===== src/rtl/scarv_soc_dbg_master_if.sv =====
// Byte-stream command/response links plus memory-initiator bus of the debug master.
// Latency: none, wires only.
// Backpressure: rx/tx use valid/ready, memory bus uses req/gnt then recv/ack.
interface scarv_soc_dbg_master_if;
   logic        rx_valid;
   logic [7:0]  rx_data;
   logic        rx_ready;
   logic        tx_valid;
   logic [7:0]  tx_data;
   logic        tx_ready;
   logic        mem_req;
   logic        mem_gnt;
   logic        mem_wen;
   logic [3:0]  mem_strb;
   logic [31:0] mem_addr;
   logic [31:0] mem_wdata;
   logic        mem_recv;
   logic        mem_error;
   logic [31:0] mem_rdata;
   logic        mem_ack;

   // Debug master side.
   modport master (
      input  rx_valid, rx_data, tx_ready, mem_gnt, mem_recv, mem_error, mem_rdata,
      output rx_ready, tx_valid, tx_data, mem_req, mem_wen, mem_strb, mem_addr,
      output mem_wdata, mem_ack
   );

   // Host link / memory side.
   modport slave (
      output rx_valid, rx_data, tx_ready, mem_gnt, mem_recv, mem_error, mem_rdata,
      input  rx_ready, tx_valid, tx_data, mem_req, mem_wen, mem_strb, mem_addr,
      input  mem_wdata, mem_ack
   );
endinterface


===== src/rtl/scarv_soc_dbg_master.sv =====
// Debug master: turns 'R'/'W' byte commands into single 32-bit memory transactions.
// Latency: mem_req the cycle after the last command byte; tx_valid the cycle after recv&ack.
// Backpressure: rx_ready only while collecting a command; tx bytes held until tx_ready.
module scarv_soc_dbg_master #(
   parameter int unsigned CMD_TIMEOUT = 1_000_000
) (
   input  logic                         f_clk,
   input  logic                         g_resetn,
   scarv_soc_dbg_master_if.master       dbg
);

   typedef enum logic [2:0] {
      IDLE    = 3'd0,
      ADDR    = 3'd1,
      WDATA   = 3'd2,
      REQ     = 3'd3,
      RSP     = 3'd4,
      TX_STAT = 3'd5,
      TX_DATA = 3'd6
   } state_t;

   localparam logic [7:0]  CMD_RD   = 8'h52;
   localparam logic [7:0]  CMD_WR   = 8'h57;
   localparam logic [7:0]  ST_OK    = 8'h06;
   localparam logic [7:0]  ST_ERR   = 8'h15;
   localparam logic [7:0]  ST_BAD   = 8'h3F;
   localparam logic [23:0] TMO_LAST = 24'(CMD_TIMEOUT - 1);

   state_t      state, state_nxt;
   logic        rdy_en;
   logic [1:0]  byte_cnt;
   logic        is_write;
   logic [31:0] addr_q;
   logic [31:0] wdata_q;
   logic [31:0] rdata_q;
   logic [7:0]  status_q;
   logic [23:0] tmo_cnt;

   logic        rx_open;
   logic        rx_fire;
   logic        collecting;
   logic        tmo_hit;
   logic        last_byte;
   logic [31:0] addr_shift;
   logic [31:0] wdata_shift;

   // rx is held off until the first edge after reset release
   assign rx_open     = (state == IDLE) || (state == ADDR) || (state == WDATA);
   assign rx_fire     = dbg.rx_valid && rdy_en && rx_open;
   assign collecting  = (state == ADDR) || (state == WDATA);
   assign tmo_hit     = collecting && !rx_fire && (tmo_cnt == TMO_LAST);
   assign last_byte   = rx_fire && (byte_cnt == 2'd3);
   // Fields arrive LSB first, so each new byte enters at the top and shifts down.
   assign addr_shift  = {dbg.rx_data, addr_q[31:8]};
   assign wdata_shift = {dbg.rx_data, wdata_q[31:8]};

   // State register
   always_ff @(posedge f_clk or negedge g_resetn) begin
      if (!g_resetn) state <= IDLE;
      else           state <= state_nxt;
   end

   // Next-state decode
   always_comb begin
      state_nxt = state;
      case (state)
         IDLE: begin
            if (rx_fire) begin
               if (dbg.rx_data == CMD_RD || dbg.rx_data == CMD_WR) state_nxt = ADDR;
               else                                                 state_nxt = TX_STAT;
            end
         end
         ADDR: begin
            if (last_byte) begin
               if (is_write)                    state_nxt = WDATA;
               else if (addr_shift[1:0] != 2'b0) state_nxt = TX_STAT;
               else                             state_nxt = REQ;
            end else if (tmo_hit) begin
               state_nxt = IDLE;
            end
         end
         WDATA: begin
            if (last_byte) begin
               if (addr_q[1:0] != 2'b0) state_nxt = TX_STAT;
               else                     state_nxt = REQ;
            end else if (tmo_hit) begin
               state_nxt = IDLE;
            end
         end
         REQ:     if (dbg.mem_gnt)  state_nxt = RSP;
         RSP:     if (dbg.mem_recv) state_nxt = TX_STAT;
         TX_STAT: begin
            if (dbg.tx_ready) begin
               if (!is_write && status_q == ST_OK) state_nxt = TX_DATA;
               else                                state_nxt = IDLE;
            end
         end
         TX_DATA: if (dbg.tx_ready && byte_cnt == 2'd3) state_nxt = IDLE;
         default: state_nxt = IDLE;
      endcase
   end

   // Outputs decoded from state; address/data come straight from the capture registers
   always_comb begin
      dbg.rx_ready  = rdy_en && rx_open;
      dbg.tx_valid  = (state == TX_STAT) || (state == TX_DATA);
      dbg.tx_data   = 8'h00;
      dbg.mem_req   = (state == REQ);
      dbg.mem_wen   = (state == REQ) && is_write;
      dbg.mem_strb  = (state == REQ) ? 4'hF : 4'h0;
      dbg.mem_ack   = (state == RSP);
      dbg.mem_addr  = addr_q;
      dbg.mem_wdata = wdata_q;
      if (state == TX_STAT) begin
         dbg.tx_data = status_q;
      end else if (state == TX_DATA) begin
         case (byte_cnt)
            2'd0:    dbg.tx_data = rdata_q[7:0];
            2'd1:    dbg.tx_data = rdata_q[15:8];
            2'd2:    dbg.tx_data = rdata_q[23:16];
            default: dbg.tx_data = rdata_q[31:24];
         endcase
      end
   end

   // Command capture, response capture, byte counter and inactivity timer
   always_ff @(posedge f_clk or negedge g_resetn) begin
      if (!g_resetn) begin
         rdy_en   <= 1'b0;
         byte_cnt <= 2'd0;
         is_write <= 1'b0;
         addr_q   <= 32'h0;
         wdata_q  <= 32'h0;
         rdata_q  <= 32'h0;
         status_q <= 8'h00;
         tmo_cnt  <= 24'h0;
      end else begin
         rdy_en <= 1'b1;

         if (state == IDLE && rx_fire) begin
            byte_cnt <= 2'd0;
            is_write <= (dbg.rx_data == CMD_WR);
         end else if (collecting && rx_fire) begin
            byte_cnt <= byte_cnt + 2'd1;
         end else if (state == RSP && dbg.mem_recv) begin
            byte_cnt <= 2'd0;
         end else if (state == TX_DATA && dbg.tx_ready) begin
            byte_cnt <= byte_cnt + 2'd1;
         end

         if (state == ADDR && rx_fire)  addr_q  <= addr_shift;
         if (state == WDATA && rx_fire) wdata_q <= wdata_shift;

         if (state == RSP && dbg.mem_recv && !is_write) rdata_q <= dbg.mem_rdata;

         // Status is latched on entry to TX_STAT; its value depends on where we came from.
         if (state_nxt == TX_STAT && state != TX_STAT) begin
            if (state == IDLE)                        status_q <= ST_BAD;
            else if (state == RSP && !dbg.mem_error)  status_q <= ST_OK;
            else                                      status_q <= ST_ERR;
         end

         if (!collecting || rx_fire) tmo_cnt <= 24'h0;
         else                        tmo_cnt <= tmo_cnt + 24'h1;
      end
   end

endmodule


===== src/flat_wrapper.sv =====
// flat-port wrapper written by rule: the top's interface ports become plain ports
module scarv_soc_dbg_master_flat 
#(
   parameter int unsigned CMD_TIMEOUT = 1_000_000
)
  (f_clk, g_resetn, dbg_rx_valid, dbg_rx_data, dbg_tx_ready, dbg_mem_gnt, dbg_mem_recv, dbg_mem_error, dbg_mem_rdata, dbg_rx_ready, dbg_tx_valid, dbg_tx_data, dbg_mem_req, dbg_mem_wen, dbg_mem_strb, dbg_mem_addr, dbg_mem_wdata, dbg_mem_ack);
  scarv_soc_dbg_master_if dbg_i ();
  input  logic f_clk;
  input  logic g_resetn;
  input wire logic [$bits(dbg_i.rx_valid)-1:0] dbg_rx_valid;
  input wire logic [$bits(dbg_i.rx_data)-1:0] dbg_rx_data;
  input wire logic [$bits(dbg_i.tx_ready)-1:0] dbg_tx_ready;
  input wire logic [$bits(dbg_i.mem_gnt)-1:0] dbg_mem_gnt;
  input wire logic [$bits(dbg_i.mem_recv)-1:0] dbg_mem_recv;
  input wire logic [$bits(dbg_i.mem_error)-1:0] dbg_mem_error;
  input wire logic [$bits(dbg_i.mem_rdata)-1:0] dbg_mem_rdata;
  output wire logic [$bits(dbg_i.rx_ready)-1:0] dbg_rx_ready;
  output wire logic [$bits(dbg_i.tx_valid)-1:0] dbg_tx_valid;
  output wire logic [$bits(dbg_i.tx_data)-1:0] dbg_tx_data;
  output wire logic [$bits(dbg_i.mem_req)-1:0] dbg_mem_req;
  output wire logic [$bits(dbg_i.mem_wen)-1:0] dbg_mem_wen;
  output wire logic [$bits(dbg_i.mem_strb)-1:0] dbg_mem_strb;
  output wire logic [$bits(dbg_i.mem_addr)-1:0] dbg_mem_addr;
  output wire logic [$bits(dbg_i.mem_wdata)-1:0] dbg_mem_wdata;
  output wire logic [$bits(dbg_i.mem_ack)-1:0] dbg_mem_ack;
  assign dbg_i.rx_valid = dbg_rx_valid;
  assign dbg_i.rx_data = dbg_rx_data;
  assign dbg_i.tx_ready = dbg_tx_ready;
  assign dbg_i.mem_gnt = dbg_mem_gnt;
  assign dbg_i.mem_recv = dbg_mem_recv;
  assign dbg_i.mem_error = dbg_mem_error;
  assign dbg_i.mem_rdata = dbg_mem_rdata;
  assign dbg_rx_ready = dbg_i.rx_ready;
  assign dbg_tx_valid = dbg_i.tx_valid;
  assign dbg_tx_data = dbg_i.tx_data;
  assign dbg_mem_req = dbg_i.mem_req;
  assign dbg_mem_wen = dbg_i.mem_wen;
  assign dbg_mem_strb = dbg_i.mem_strb;
  assign dbg_mem_addr = dbg_i.mem_addr;
  assign dbg_mem_wdata = dbg_i.mem_wdata;
  assign dbg_mem_ack = dbg_i.mem_ack;
  scarv_soc_dbg_master #(.CMD_TIMEOUT(CMD_TIMEOUT)) u_core (.f_clk(f_clk), .g_resetn(g_resetn), .dbg(dbg_i));
endmodule

===== config.mk =====
export PLATFORM = asap7
export DESIGN_NAME = scarv_soc_dbg_master_flat
export DESIGN_NICKNAME = d
export VERILOG_FILES = /design/src/rtl/scarv_soc_dbg_master_if.sv /design/src/rtl/scarv_soc_dbg_master.sv /design/src/flat_wrapper.sv
export SDC_FILE = /design/constraint.sdc
export NUM_CORES = 1
export LEC_CHECK = 0
export BUFFER_PORTS_ARGS = -buffer_cell BUFx2_ASAP7_75t_R
export CAP_MARGIN = 20
export CORE_MARGIN = 1
export CORE_UTILIZATION = 50
export CORNER = TC
export CTS_CLUSTER_SIZE = 30
export DETAILED_ROUTE_END_ITERATION = 8
export PLACE_DENSITY = 0.86
export REMOVE_ABC_BUFFERS = 1
export SLEW_MARGIN = 20
export SYNTH_ARGS = -nofsm -noshare
export SYNTH_HDL_FRONTEND = slang
export SYNTH_SLANG_ARGS = --single-unit
export TNS_END_PERCENT = 1

===== constraint.sdc =====
# times in ps, capacitances in fF
create_clock -name f_clk -period 560 [get_ports f_clk]
set_input_delay 56 -clock f_clk [delete_from_list [all_inputs] [get_ports f_clk]]
set_output_delay 56 -clock f_clk [all_outputs]
set_load 2 [all_outputs]

; Word level (Yosys, flattened, before mapping)
; Index checks and enable logic that the tools add are counted.
[op_classes]
add_sub_neg = 2
mul = 0
div_mod_pow = 0
n_lt_le_gt_ge = 0
n_eq_ne = 15
shift = 0
n_mux = 25
bitwise_logic = 0
n_reduce_logical = 33
[op_table]
columns = operator, count
row1 = $mux 3, 13
row2 = $add 24x1->24 const B, 1
row3 = $eq 24x20->1 const B, 1
row4 = $mux 24, 1
row5 = $mux 8, 3
row6 = $pmux 8 s3, 1
row7 = $pmux 3 s7, 1
row8 = $logic_and 1x1->1, 18
row9 = $eq 8x7->1 const B, 2
row10 = $eq 3x3->1 const B, 4
row11 = $eq 8x3->1 const B, 1
row12 = $mux 2, 4
row13 = $eq 3x2->1 const B, 2
row14 = $logic_or 1x1->1, 6
row15 = $mux 5, 1
row16 = $eq 2x2->1 const B, 2
row17 = $logic_not 1->1, 4
row18 = $mux 4, 1
row19 = $reduce_bool 2->1, 2
row20 = $reduce_bool 4->1, 1
row21 = $eq 3x1->1 const B, 1
row22 = $logic_not 3->1, 1
row23 = $ne 3x3->1 const B, 1
row24 = $add 2x1->2 const B, 1
row25 = 2 further kinds, 2
[totals]
reg_bits = 135
latchBits = 0
ram_bits = 0
romBits = 0
inputBits = 47
out_inout_bits = 81
wordCells = 84
mem_count = 0

; Depth between registers and ports, before layout
; Gate-level depths: netlist (run 1).
[depth]
depth_word = 12
mapped_depth = 9
mapped_depth_nobuf = 7

; Least setup slack after synthesis (run 1)
; OpenSTA, ideal clock, no wires.
[synth_path]
path_type = register to register
startpoint = register u_core.tmo_cnt[0]
endpoint = register u_core.tmo_cnt[21]
setup_time_ps = 20.8
arrival_ps = 396.6
required_time_ps = 539.2
setup_slack_ps = 142.6
path_stages_with_launch = 9
path_buffers = 1
period_less_slack_ps = 417.4
cell_sequence = DFFASRHQNx1 -> OR5x1 -> OR5x1 -> BUFx3 -> OR4x1 -> OR5x1 -> OR3x1 -> NAND2x1 -> AND3x1
[synth_via]
elab_chain_len = 2
[synth_lines]
columns = item, line
row1 = "start, declared", scarv_soc_dbg_master.sv:37  ; logic [23:0] tmo_cnt;
row2 = "start signal, assigned", scarv_soc_dbg_master.sv:164  ; else tmo_cnt <= tmo_cnt + 24'h1;
row3 = $add 24x1->24, scarv_soc_dbg_master.sv:164
row4 = $mux 24, scarv_soc_dbg_master.sv:163  ; if (!collecting || rx_fire) tmo_cnt <= 24'h0;
; Every way passes these cells.
; A chain may end at the register's enable or synchronous reset.

; Worst setup path in the final report (run 1)
[layout_path]
startpoint = register u_core.tmo_cnt[0]
endpoint = register u_core.tmo_cnt[23]
; Same word-level chain as after synthesis.

==> results.sh, run 1 <==
export IMPL_synth_cell_type_count=27
export IMPL_power_leakage_uw=0.0837
export IMPL_holdWs_ps=2.53
export IMPL_max_slew_margin_rel=0.283
export IMPL_dp_cells=972
export IMPL_route_detailed_drc=0
export IMPL_io_pin_count=128
export IMPL_postCtsHoldBufs=33
export IMPL_final_max_slew_viol_count=0
export IMPL_p_int_uw=789
export IMPL_fmax_ghz=2.25
export IMPL_yosysTopAreaCell="DFFASRHQNx1"
export IMPL_ys_warn_count=1
export IMPL_synthArstFlopShare=1.00
export IMPL_fin_nets=972
export IMPL_routedWlPerCell_microns=1.82
export IMPL_place_ws_ps=117
export IMPL_cts_max_level=4
export IMPL_cts_tree="done"
export IMPL_worst_slack_ps=116
export IMPL_clockBufferDepth=2
export IMPL_arrival_ps=509
export IMPL_finalWirelength_mm=1.89
export IMPL_num_antenna_cells=0
export IMPL_first_global_vias=6370
export IMPL_skew_ps=10.1
export IMPL_worstSetupStartpointType="flip-flop"
export IMPL_rsz0062_at_grt="no"
export IMPL_rows=50
export IMPL_die_area_sq_um=246
export IMPL_cp_max_fo=8
export IMPL_dpl_hpwl_mm=1.31
export IMPL_numClockSinks=131
export IMPL_coreArea_sq_um=184
export IMPL_cts_root_buf="BUFx4"
export IMPL_yosysTopAreaCellShare=0.531
export IMPL_crit_type="reg -> reg"
export IMPL_post_synth_top_count_cell="DFFASRHQNx1"
export IMPL_min_period_ps=444
export IMPL_grt_pass1_wl_mm=3.06
export IMPL_seqPwrFrac=0.353
export IMPL_yosysSeqAreaShare=0.531
export IMPL_crit_path_end_kind="flip-flop"
export IMPL_floorplan_die_height_microns=15.7
export IMPL_setup_viol=0
export IMPL_r2r_cells=7
export IMPL_areaGrowthSynthToFinish_pct=24.9
export IMPL_path_clk_slew_ps=16
export IMPL_cts_setup_buffers=0
export IMPL_worst_pin_slew_ps=229
export IMPL_stdcell_count=1038
export IMPL_grt_use_total=0.0957
export IMPL_synth_common_cells="DFFASRHQNx1 (131), AO21x1 (115), INVx1 (94)"
export IMPL_numCtsBuffers=17
export IMPL_maxCapViolations=0
export IMPL_status="finished, final reports clean"
export IMPL_p_sw_uw=449
export IMPL_syn_cell_area_sq_um=93.6
export IMPL_synth_ff_type="DFFASRHQNx1"
export IMPL_grt_overflow=0
export IMPL_syn_inst=651
export IMPL_gp_congestion=0.550
export IMPL_die_x_microns=15.7
export IMPL_vias=6820
export IMPL_layout_drive_gt1_share=0.318
export IMPL_drt_iter0_drc=199
export IMPL_peakVddDrop_mv=3.51
export IMPL_initial_core_util=0.509
export IMPL_power_share_switching=0.363
export IMPL_clockPowerShare=0.227
export IMPL_drt_first_pass_iters=4
export IMPL_crit_required_ps=625
export IMPL_power_density_nw_per_um2=10600
export IMPL_setup_tns_ps=0
export IMPL_port_buffers=127
export IMPL_cts_resized=0
export IMPL_clk_latency_ps=87
export IMPL_ant_nets=0
export IMPL_grt_max_degree=82
export IMPL_share_comb_of_total_power=0.419
export IMPL_syn_avg_cell_area_sq_um=0.144
export IMPL_viasPerCell=6.57
export IMPL_hold_viol_final=0
export IMPL_synth_area_leaders="DFFASRHQNx1 (53%), AO21x1 (11%), OA21x2 (5.9%), INVx1 (4.4%), NOR2x1 (3.6%)"
export IMPL_worstHoldPathType="in -> async"
export IMPL_power_uw=1240
export IMPL_fin_crit_sh=0.792
export IMPL_ys_ff_latch=131
[metal layers]
layer / global-route usage / routed length (microns) / up-vias
M1: - / - / 2579
M2: 0.213 / 673 / 3706
M3: 0.194 / 941 / 435
M4: 0.0314 / 187 / 100
M5: 0.0318 / 89 / 0
M6: 0 / 0 / 0
M7: 0 / 0 / -
[cell type report]
| type | instances | area, sq um |
|---|---|---|
| Clock inverter | 12 | 1.37 |
| Tie cell | 132 | 5.77 |
| Inverter | 94 | 4.11 |
| Sequential cell | 131 | 49.7 |
| Multi-Input combinational cell | 383 | 36.7 |
| Timing Repair Buffer | 166 | 12.4 |
| Fill cell | 962 | 66.9 |
| Tap cell | 100 | 2.92 |
| Clock buffer | 20 | 3.95 |
[sequential cells by signal, indices dropped and copies added, names as in the netlist]
| register | flops |
|---|---|
| u_core.is_write | 1 |
| u_core.status_q | 4 |
| u_core.byte_cnt | 2 |
| u_core.rdata_q | 32 |
| u_core.dbg.mem_addr | 32 |
| u_core.state | 3 |
| u_core.rdy_en | 1 |
| u_core.dbg.mem_wdata | 32 |
| u_core.tmo_cnt | 24 |
[metrics by stage]
stage	area [sq um]	utilization
2_1_floorplan	96.2	-
3_3_place_gp	109	0.593
3_5_place_dp	109	0.593
4_1_cts	117	0.636
5_1_grt	117	0.636
6_report	117	0.636
[kinds of logic (layout without fill, tap and decap cells)]
| family | count (synthesis) | count (layout) | share of synthesized area |
|---|---|---|---|
| AO/OA/AOI/OAI | 205 | 205 | 0.213 |
| AND/OR/NAND/NOR | 171 | 171 | 0.167 |
| buffers and inverters | 136 | 292 | 0.0768 |
| flip-flops | 131 | 131 | 0.531 |
| XOR/XNOR | 7 | 7 | 0.0120 |
| other | 1 | 132 | 0.000468 |
[power by group through the flow]
stage                     sequential (uW)  combinational (uW)  clock, uW
after floorplan                       443                 388          0
after global placement                441                 510          0
after detailed placement              443                 515          0
after CTS                             438                 521        283
after global routing                  443                 547        292
final                                 438                 519        281
[critical path, stage by stage, from the launching register on]
cell and delay, ps:
DFFASRHQNx1 76, OR5x1 65, OR5x1 74, OR4x1 63, OR5x1 61, OR2x2 30
XOR2x2 33, AND2x2 19
[worst paths after layout]
path / startpoint / endpoint / slack (ps)
worst max-delay path: u_core.tmo_cnt[0] / u_core.tmo_cnt[23] / 116
worst min-delay path: g_resetn / u_core.dbg.mem_addr[3] / 3
worst max register to register: u_core.tmo_cnt[0] / u_core.tmo_cnt[23] / 116
worst min register to register: u_core.status_q[4] / u_core.status_q[4] / 63
max in group asynchronous: g_resetn / u_core.dbg.mem_wdata[3] / 430
min in group f_clk: dbg_mem_recv / u_core.byte_cnt[0] / 4
[cell usage in the layout, fill, tap and decap left out, types with 4 or more instances in the layout]
master / Yosys / layout
BUFx2: 41 / 160
TIEHIx1: 1 / 132
DFFASRHQNx1: 131 / 131
AO21x1: 115 / 115
INVx1: 94 / 94
OA21x2: 54 / 54
NOR2x1: 39 / 39
AND3x1: 37 / 37
NAND2x1: 33 / 33
BUFx10: 0 / 19
OR2x2: 16 / 16
OAI21x1: 13 / 13
OA211x2: 13 / 13
AND4x1: 10 / 10
OR3x1: 10 / 10
AND2x2: 9 / 9
OR4x1: 7 / 7
OR5x1: 5 / 5
XOR2x2: 5 / 5
AO32x1: 4 / 4
(Power assumes the default switching activity.)
==> inputs of run 2 (changes only) <==
==> constraint.sdc (replaced) <==
# times in ps, capacitances in fF
create_clock -name f_clk -period 411 [get_ports f_clk]
set_input_delay 41.1 -clock f_clk [delete_from_list [all_inputs] [get_ports f_clk]]
set_output_delay 41.1 -clock f_clk [all_outputs]
set_load 2 [all_outputs]
==> results.sh, run 2 (same netlist as run 1, synthesis figures left out) <==
export IMPL_final_max_slew_viol_count=0
export IMPL_status="finished, final reports clean"
export IMPL_cp_num_cells=7
export IMPL_drt_first_pass_iters=4
export IMPL_power_density_nw_per_um2=14000
export IMPL_grt_overflow=0
export IMPL_cp_max_fo=4
export IMPL_skew_ps=5.79
export IMPL_routedWlPerCell_microns=1.80
export IMPL_crit_path_cell_trace="OR5x1 -> OR5x1 -> OR4x1 -> OR5x1 -> OR3x1 -> NAND2x1 -> AND3x1"
export IMPL_setup_tns_ps=0
export IMPL_path_buf_inv=0
export IMPL_finalWirelength_mm=1.97
export IMPL_route_detailed_drc=0
export IMPL_grt_max_degree=86
export IMPL_path_clk_slew_ps=16
export IMPL_max_slew_margin_rel=0.396
export IMPL_clockBufferDepth=2
export IMPL_floorplan_die_height_microns=15.7
export IMPL_cts_setup_buffers=0
export IMPL_power_uw=1690
export IMPL_peakVddDrop_mv=5.35
export IMPL_crit_type="reg -> reg"
export IMPL_setup_viol=0
export IMPL_cp_top_family="simple AND/OR/NAND/NOR gates"
export IMPL_final_common_cell="BUFx2"
export IMPL_areaGrowthSynthToFinish_pct=29.0
export IMPL_die_x_microns=15.7
export IMPL_crit_top_cell="OR5x1"
export IMPL_rsz0062_at_grt="no"
export IMPL_crit_required_ps=472
export IMPL_vias=7220
export IMPL_numCtsBuffers=17
export IMPL_final_util=0.657
export IMPL_initial_core_util=0.509
export IMPL_hold_depth=3
export IMPL_worstSetupStartpointType="flip-flop"
export IMPL_fill_cells=921
export IMPL_port_buffers=127
export IMPL_fmax_ghz=2.55
export IMPL_grt_pass1_wl_mm=3.18
export IMPL_hold_viol_final=0
export IMPL_slowest_delay_ps=68
export IMPL_first_global_vias=6740
export IMPL_cts_resized=0
export IMPL_cts_max_level=4
export IMPL_layout_drive_gt1_share=0.356
export IMPL_crit_path_end_kind="flip-flop"
export IMPL_ant_nets=0
export IMPL_mostFrequentLayoutCells="BUFx2 (206), TIEHIx1 (132), DFFASRHQNx1 (131)"
export IMPL_die_area_sq_um=246
export IMPL_worst_pin_slew_ps=193
export IMPL_power_leakage_uw=0.0882
export IMPL_r2r_cells=7
export IMPL_clk_latency_ps=83
export IMPL_coreArea_sq_um=184
export IMPL_fin_crit_sh=0.954
export IMPL_crit_slowest_cell="DFFASRHQNx1"
export IMPL_worstHoldPathType="in -> reg"
export IMPL_io_pin_count=128
export IMPL_drt_iter0_drc=240
export IMPL_cts_root_buf="BUFx4"
export IMPL_numClockSinks=131
export IMPL_dpl_hpwl_mm=1.32
export IMPL_num_antenna_cells=0
export IMPL_maxCapViolations=0
export IMPL_rows=50
export IMPL_min_period_ps=392
export IMPL_gp_congestion=0.581
export IMPL_grt_use_total=0.100
export IMPL_fin_nets=1029
export IMPL_viasPerCell=6.60
export IMPL_cts_tree="done"
export IMPL_arrival_ps=453
-- run 2: what timing repair did --
item / 4_1_cts / 5_1_grt
endpoints found under the hold margin: 98 / 1
hold buffers: 78 / 1
setup endpoints to repair: 0 / 0
-- run 2: through the flow --
step                std cells  hold slack, ps  instance area [sq um]  setup WS [ps]
floorplan                 740            19.9                   96.2          -96.0
global placement          984            63.4                    110           25.3
detailed placement        984            64.5                    110           24.6
CTS                      1093           0.235                    121           20.8
global route             1094            2.58                    121           7.23
finish                   1094            5.87                    121           18.9
-- run 2: layout make-up --
type	count	area, sq um	share of cell area
Clock inverter	11	0.977	0.00810
Tap cell	100	2.92	0.0242
Sequential cell	131	49.7	0.412
Tie cell	132	5.77	0.0478
Inverter	94	4.11	0.0341
Multi-Input combinational cell	383	36.7	0.304
Clock buffer	20	3.79	0.0314
Timing Repair Buffer	223	16.8	0.139
-- run 2: worst reg2reg max path, stage by stage (launching register included) --
cell and delay [ps]:
DFFASRHQNx1 68, OR5x1 62, OR5x1 55, OR4x1 46, OR5x1 63, OR3x1 39
NAND2x1 13, AND3x1 26
-- run 2: metal layers --
metal | wire length (microns) | up-vias | global-route usage
M1 | - | 2692 | -
M2 | 675 | 3955 | 0.224
M3 | 1000 | 483 | 0.205
M4 | 216 | 90 | 0.0292
M5 | 79 | 0 | 0.0325
M6 | 0 | 0 | 0
M7 | 0 | - | 0
-- run 2: path summary, 6_finish.rpt --
kind	start	end	slack, ps
max reg2reg	u_core.tmo_cnt[2]	u_core.tmo_cnt[21]	19
max in group asynchronous	g_resetn	u_core.dbg.mem_wdata[23]	288
min	dbg_rx_data[2]	u_core.dbg.mem_wdata[26]	6
max	u_core.tmo_cnt[2]	u_core.tmo_cnt[21]	19
min reg2reg	u_core.status_q[4]	u_core.status_q[4]	67
min in group asynchronous	g_resetn	u_core.rdata_q[6]	6
-- run 2: report_power, final --
part / switching, uW / total, uW / internal [uW]
logic: 377 / 740 / 363
registers: 74.0 / 587 / 513
clock network: 159 / 361 / 201
total: 610 / 1690 / 1080
==> inputs of run 3 (changes only) <==
--- a/config.mk
+++ b/config.mk
@@ -7,12 +7,13 @@
 export LEC_CHECK = 0
 export BUFFER_PORTS_ARGS = -buffer_cell BUFx2_ASAP7_75t_R
 export CAP_MARGIN = 20
-export CORE_MARGIN = 1
+export CORE_MARGIN = 0.75
 export CORE_UTILIZATION = 50
 export CORNER = TC
 export CTS_CLUSTER_SIZE = 30
 export DETAILED_ROUTE_END_ITERATION = 8
 export PLACE_DENSITY = 0.86
+export RECOVER_POWER = 50
 export REMOVE_ABC_BUFFERS = 1
 export SLEW_MARGIN = 20
 export SYNTH_ARGS = -nofsm -noshare
==> results.sh, run 3 (same netlist as run 1, synthesis figures left out) <==
export IMPL_skew_ps=5.06
export IMPL_final_util=0.655
export IMPL_worst_pin_slew_ps=326
export IMPL_clk_latency_ps=83
export IMPL_io_pin_count=128
export IMPL_floorplan_die_height_microns=15.2
export IMPL_grt_pass1_wl_mm=3.16
export IMPL_grt_overflow=0
export IMPL_fmax_ghz=2.54
export IMPL_power_density_nw_per_um2=14100
export IMPL_placed_cell_area_sq_um=110
export IMPL_port_buffers=127
export IMPL_failed_checks="max-slew violations"
export IMPL_path_clk_slew_ps=15
export IMPL_num_antenna_cells=0
export IMPL_grt_max_degree=74
export IMPL_rows=50
export IMPL_cts_root_buf="BUFx4"
export IMPL_areaGrowthSynthToFinish_pct=29.0
export IMPL_arrival_ps=456
export IMPL_crit_path_end_kind="flip-flop"
export IMPL_dpl_hpwl_mm=1.28
export IMPL_rsz0062_at_grt="no"
export IMPL_hold_viol_final=0
export IMPL_worstSetupStartpointType="flip-flop"
export IMPL_coreArea_sq_um=184
export IMPL_fin_nets=1028
export IMPL_setup_viol=0
export IMPL_power_leakage_uw=0.0883
export IMPL_worstHoldPathType="in -> reg"
export IMPL_final_max_slew_viol_count=38
export IMPL_layout_drive_gt1_share=0.356
export IMPL_routedWlPerCell_microns=1.78
export IMPL_die_area_sq_um=230
export IMPL_numClockSinks=131
export IMPL_first_global_vias=6692
export IMPL_finalWirelength_mm=1.95
export IMPL_maxCapViolations=0
export IMPL_max_slew_margin_rel=-0.0184
export IMPL_mostFrequentLayoutCells="BUFx2 (207), TIEHIx1 (132), DFFASRHQNx1 (131)"
export IMPL_clockBufferDepth=2
export IMPL_gp_congestion=0.546
export IMPL_die_x_microns=15.2
export IMPL_status="finished with violations"
export IMPL_grt_use_total=0.107
export IMPL_drt_iter0_drc=226
export IMPL_peakVddDrop_mv=4.43
export IMPL_cts_max_level=4
export IMPL_min_period_ps=394
export IMPL_cp_max_fo=4
export IMPL_drt_first_pass_iters=4
export IMPL_viasPerCell=6.52
export IMPL_crit_required_ps=473
export IMPL_final_area_sq_um=121
export IMPL_numCtsBuffers=17
export IMPL_cts_tree="done"
export IMPL_ant_nets=0
export IMPL_fin_crit_sh=0.958
export IMPL_final_common_cell="BUFx2"
export IMPL_initial_core_util=0.507
export IMPL_crit_type="reg -> reg"
export IMPL_vias=7129
export IMPL_route_detailed_drc=0
==> run 3: changes by cell type in the layout (fill, tap and decap cells not counted), sizes merged <==
| cell | previous run | this run |
|---|---|---|
| INV | 105 | 104 |
| BUF | 243 | 244 |
==> run 3: final cells by class <==
class	count	area, sq um
Inverter	94	4.11
Clock buffer	22	4.17
Tie cell	132	5.77
Clock inverter	10	0.889
Multi-Input combinational cell	383	36.7
Sequential cell	131	49.7
Fill cell	892	63.7
Timing Repair Buffer	222	16.5
Tap cell	100	2.92
==> run 3: final timing paths <==
| check | cells after the start | to | startpoint | slack (ps) |
|---|---|---|---|---|
| max | 7 | u_core.tmo_cnt[21] | u_core.tmo_cnt[2] | 17 |
| min | 3 | u_core.dbg.mem_wdata[26] | dbg_rx_data[2] | 6 |
| max reg2reg | 7 | u_core.tmo_cnt[21] | u_core.tmo_cnt[2] | 17 |
| min reg2reg | 1 | u_core.status_q[4] | u_core.status_q[4] | 64 |
| max in group asynchronous | 3 | u_core.rdata_q[7] | g_resetn | 198 |
| min in group asynchronous | 2 | u_core.dbg.mem_addr[6] | g_resetn | 36 |
==> run 3: where the power goes <==
part | switching [uW] | internal (uW) | total, uW
Clock | 159 | 218 | 378
Sequential | 73.4 | 513 | 587
Combinational | 378 | 363 | 741
Total | 611 | 1090 | 1710
==> run 3: timing repair <==
item,in CTS,in global routing
hold endpoints to repair,96,1
gates resized for setup,0,0
hold buffers,75,1
setup buffers,0,0
setup endpoints to repair,0,0
==> run 3: worst max-delay path, cell delays in order (launching register included) <==
cell and delay, ps:
DFFASRHQNx1 70, OR5x1 62, OR5x1 54, OR4x1 47, OR5x1 63, OR3x1 39, NAND2x1 13, AND3x1 25
==> run 3: metal layers <==
layer / track usage / vias up / wire length [microns]
M1: - / 2691 / -
M2: 0.241 / 3773 / 637
M3: 0.217 / 565 / 998
M4: 0.0376 / 100 / 249
M5: 0.0264 / 0 / 61
M6: 0 / 0 / 0
M7: 0 / - / 0
==> run 3: metrics by stage <==
step | hold WS [ps] | power [uW] | cells | setup slack (ps) | TNS [ps]
5_1_grt | 2.12 | 1770 | 1094 | 4.50 | 0
3_5_place_dp | 63.4 | 1320 | 986 | 25.4 | 0
2_1_floorplan | 19.9 | 1130 | 740 | -96.0 | -7078
4_1_cts | 0.363 | 1700 | 1093 | 19.1 | 0
6_report | 6.28 | 1710 | 1094 | 17.1 | 0
3_3_place_gp | 63.5 | 1310 | 986 | 26.9 | 0
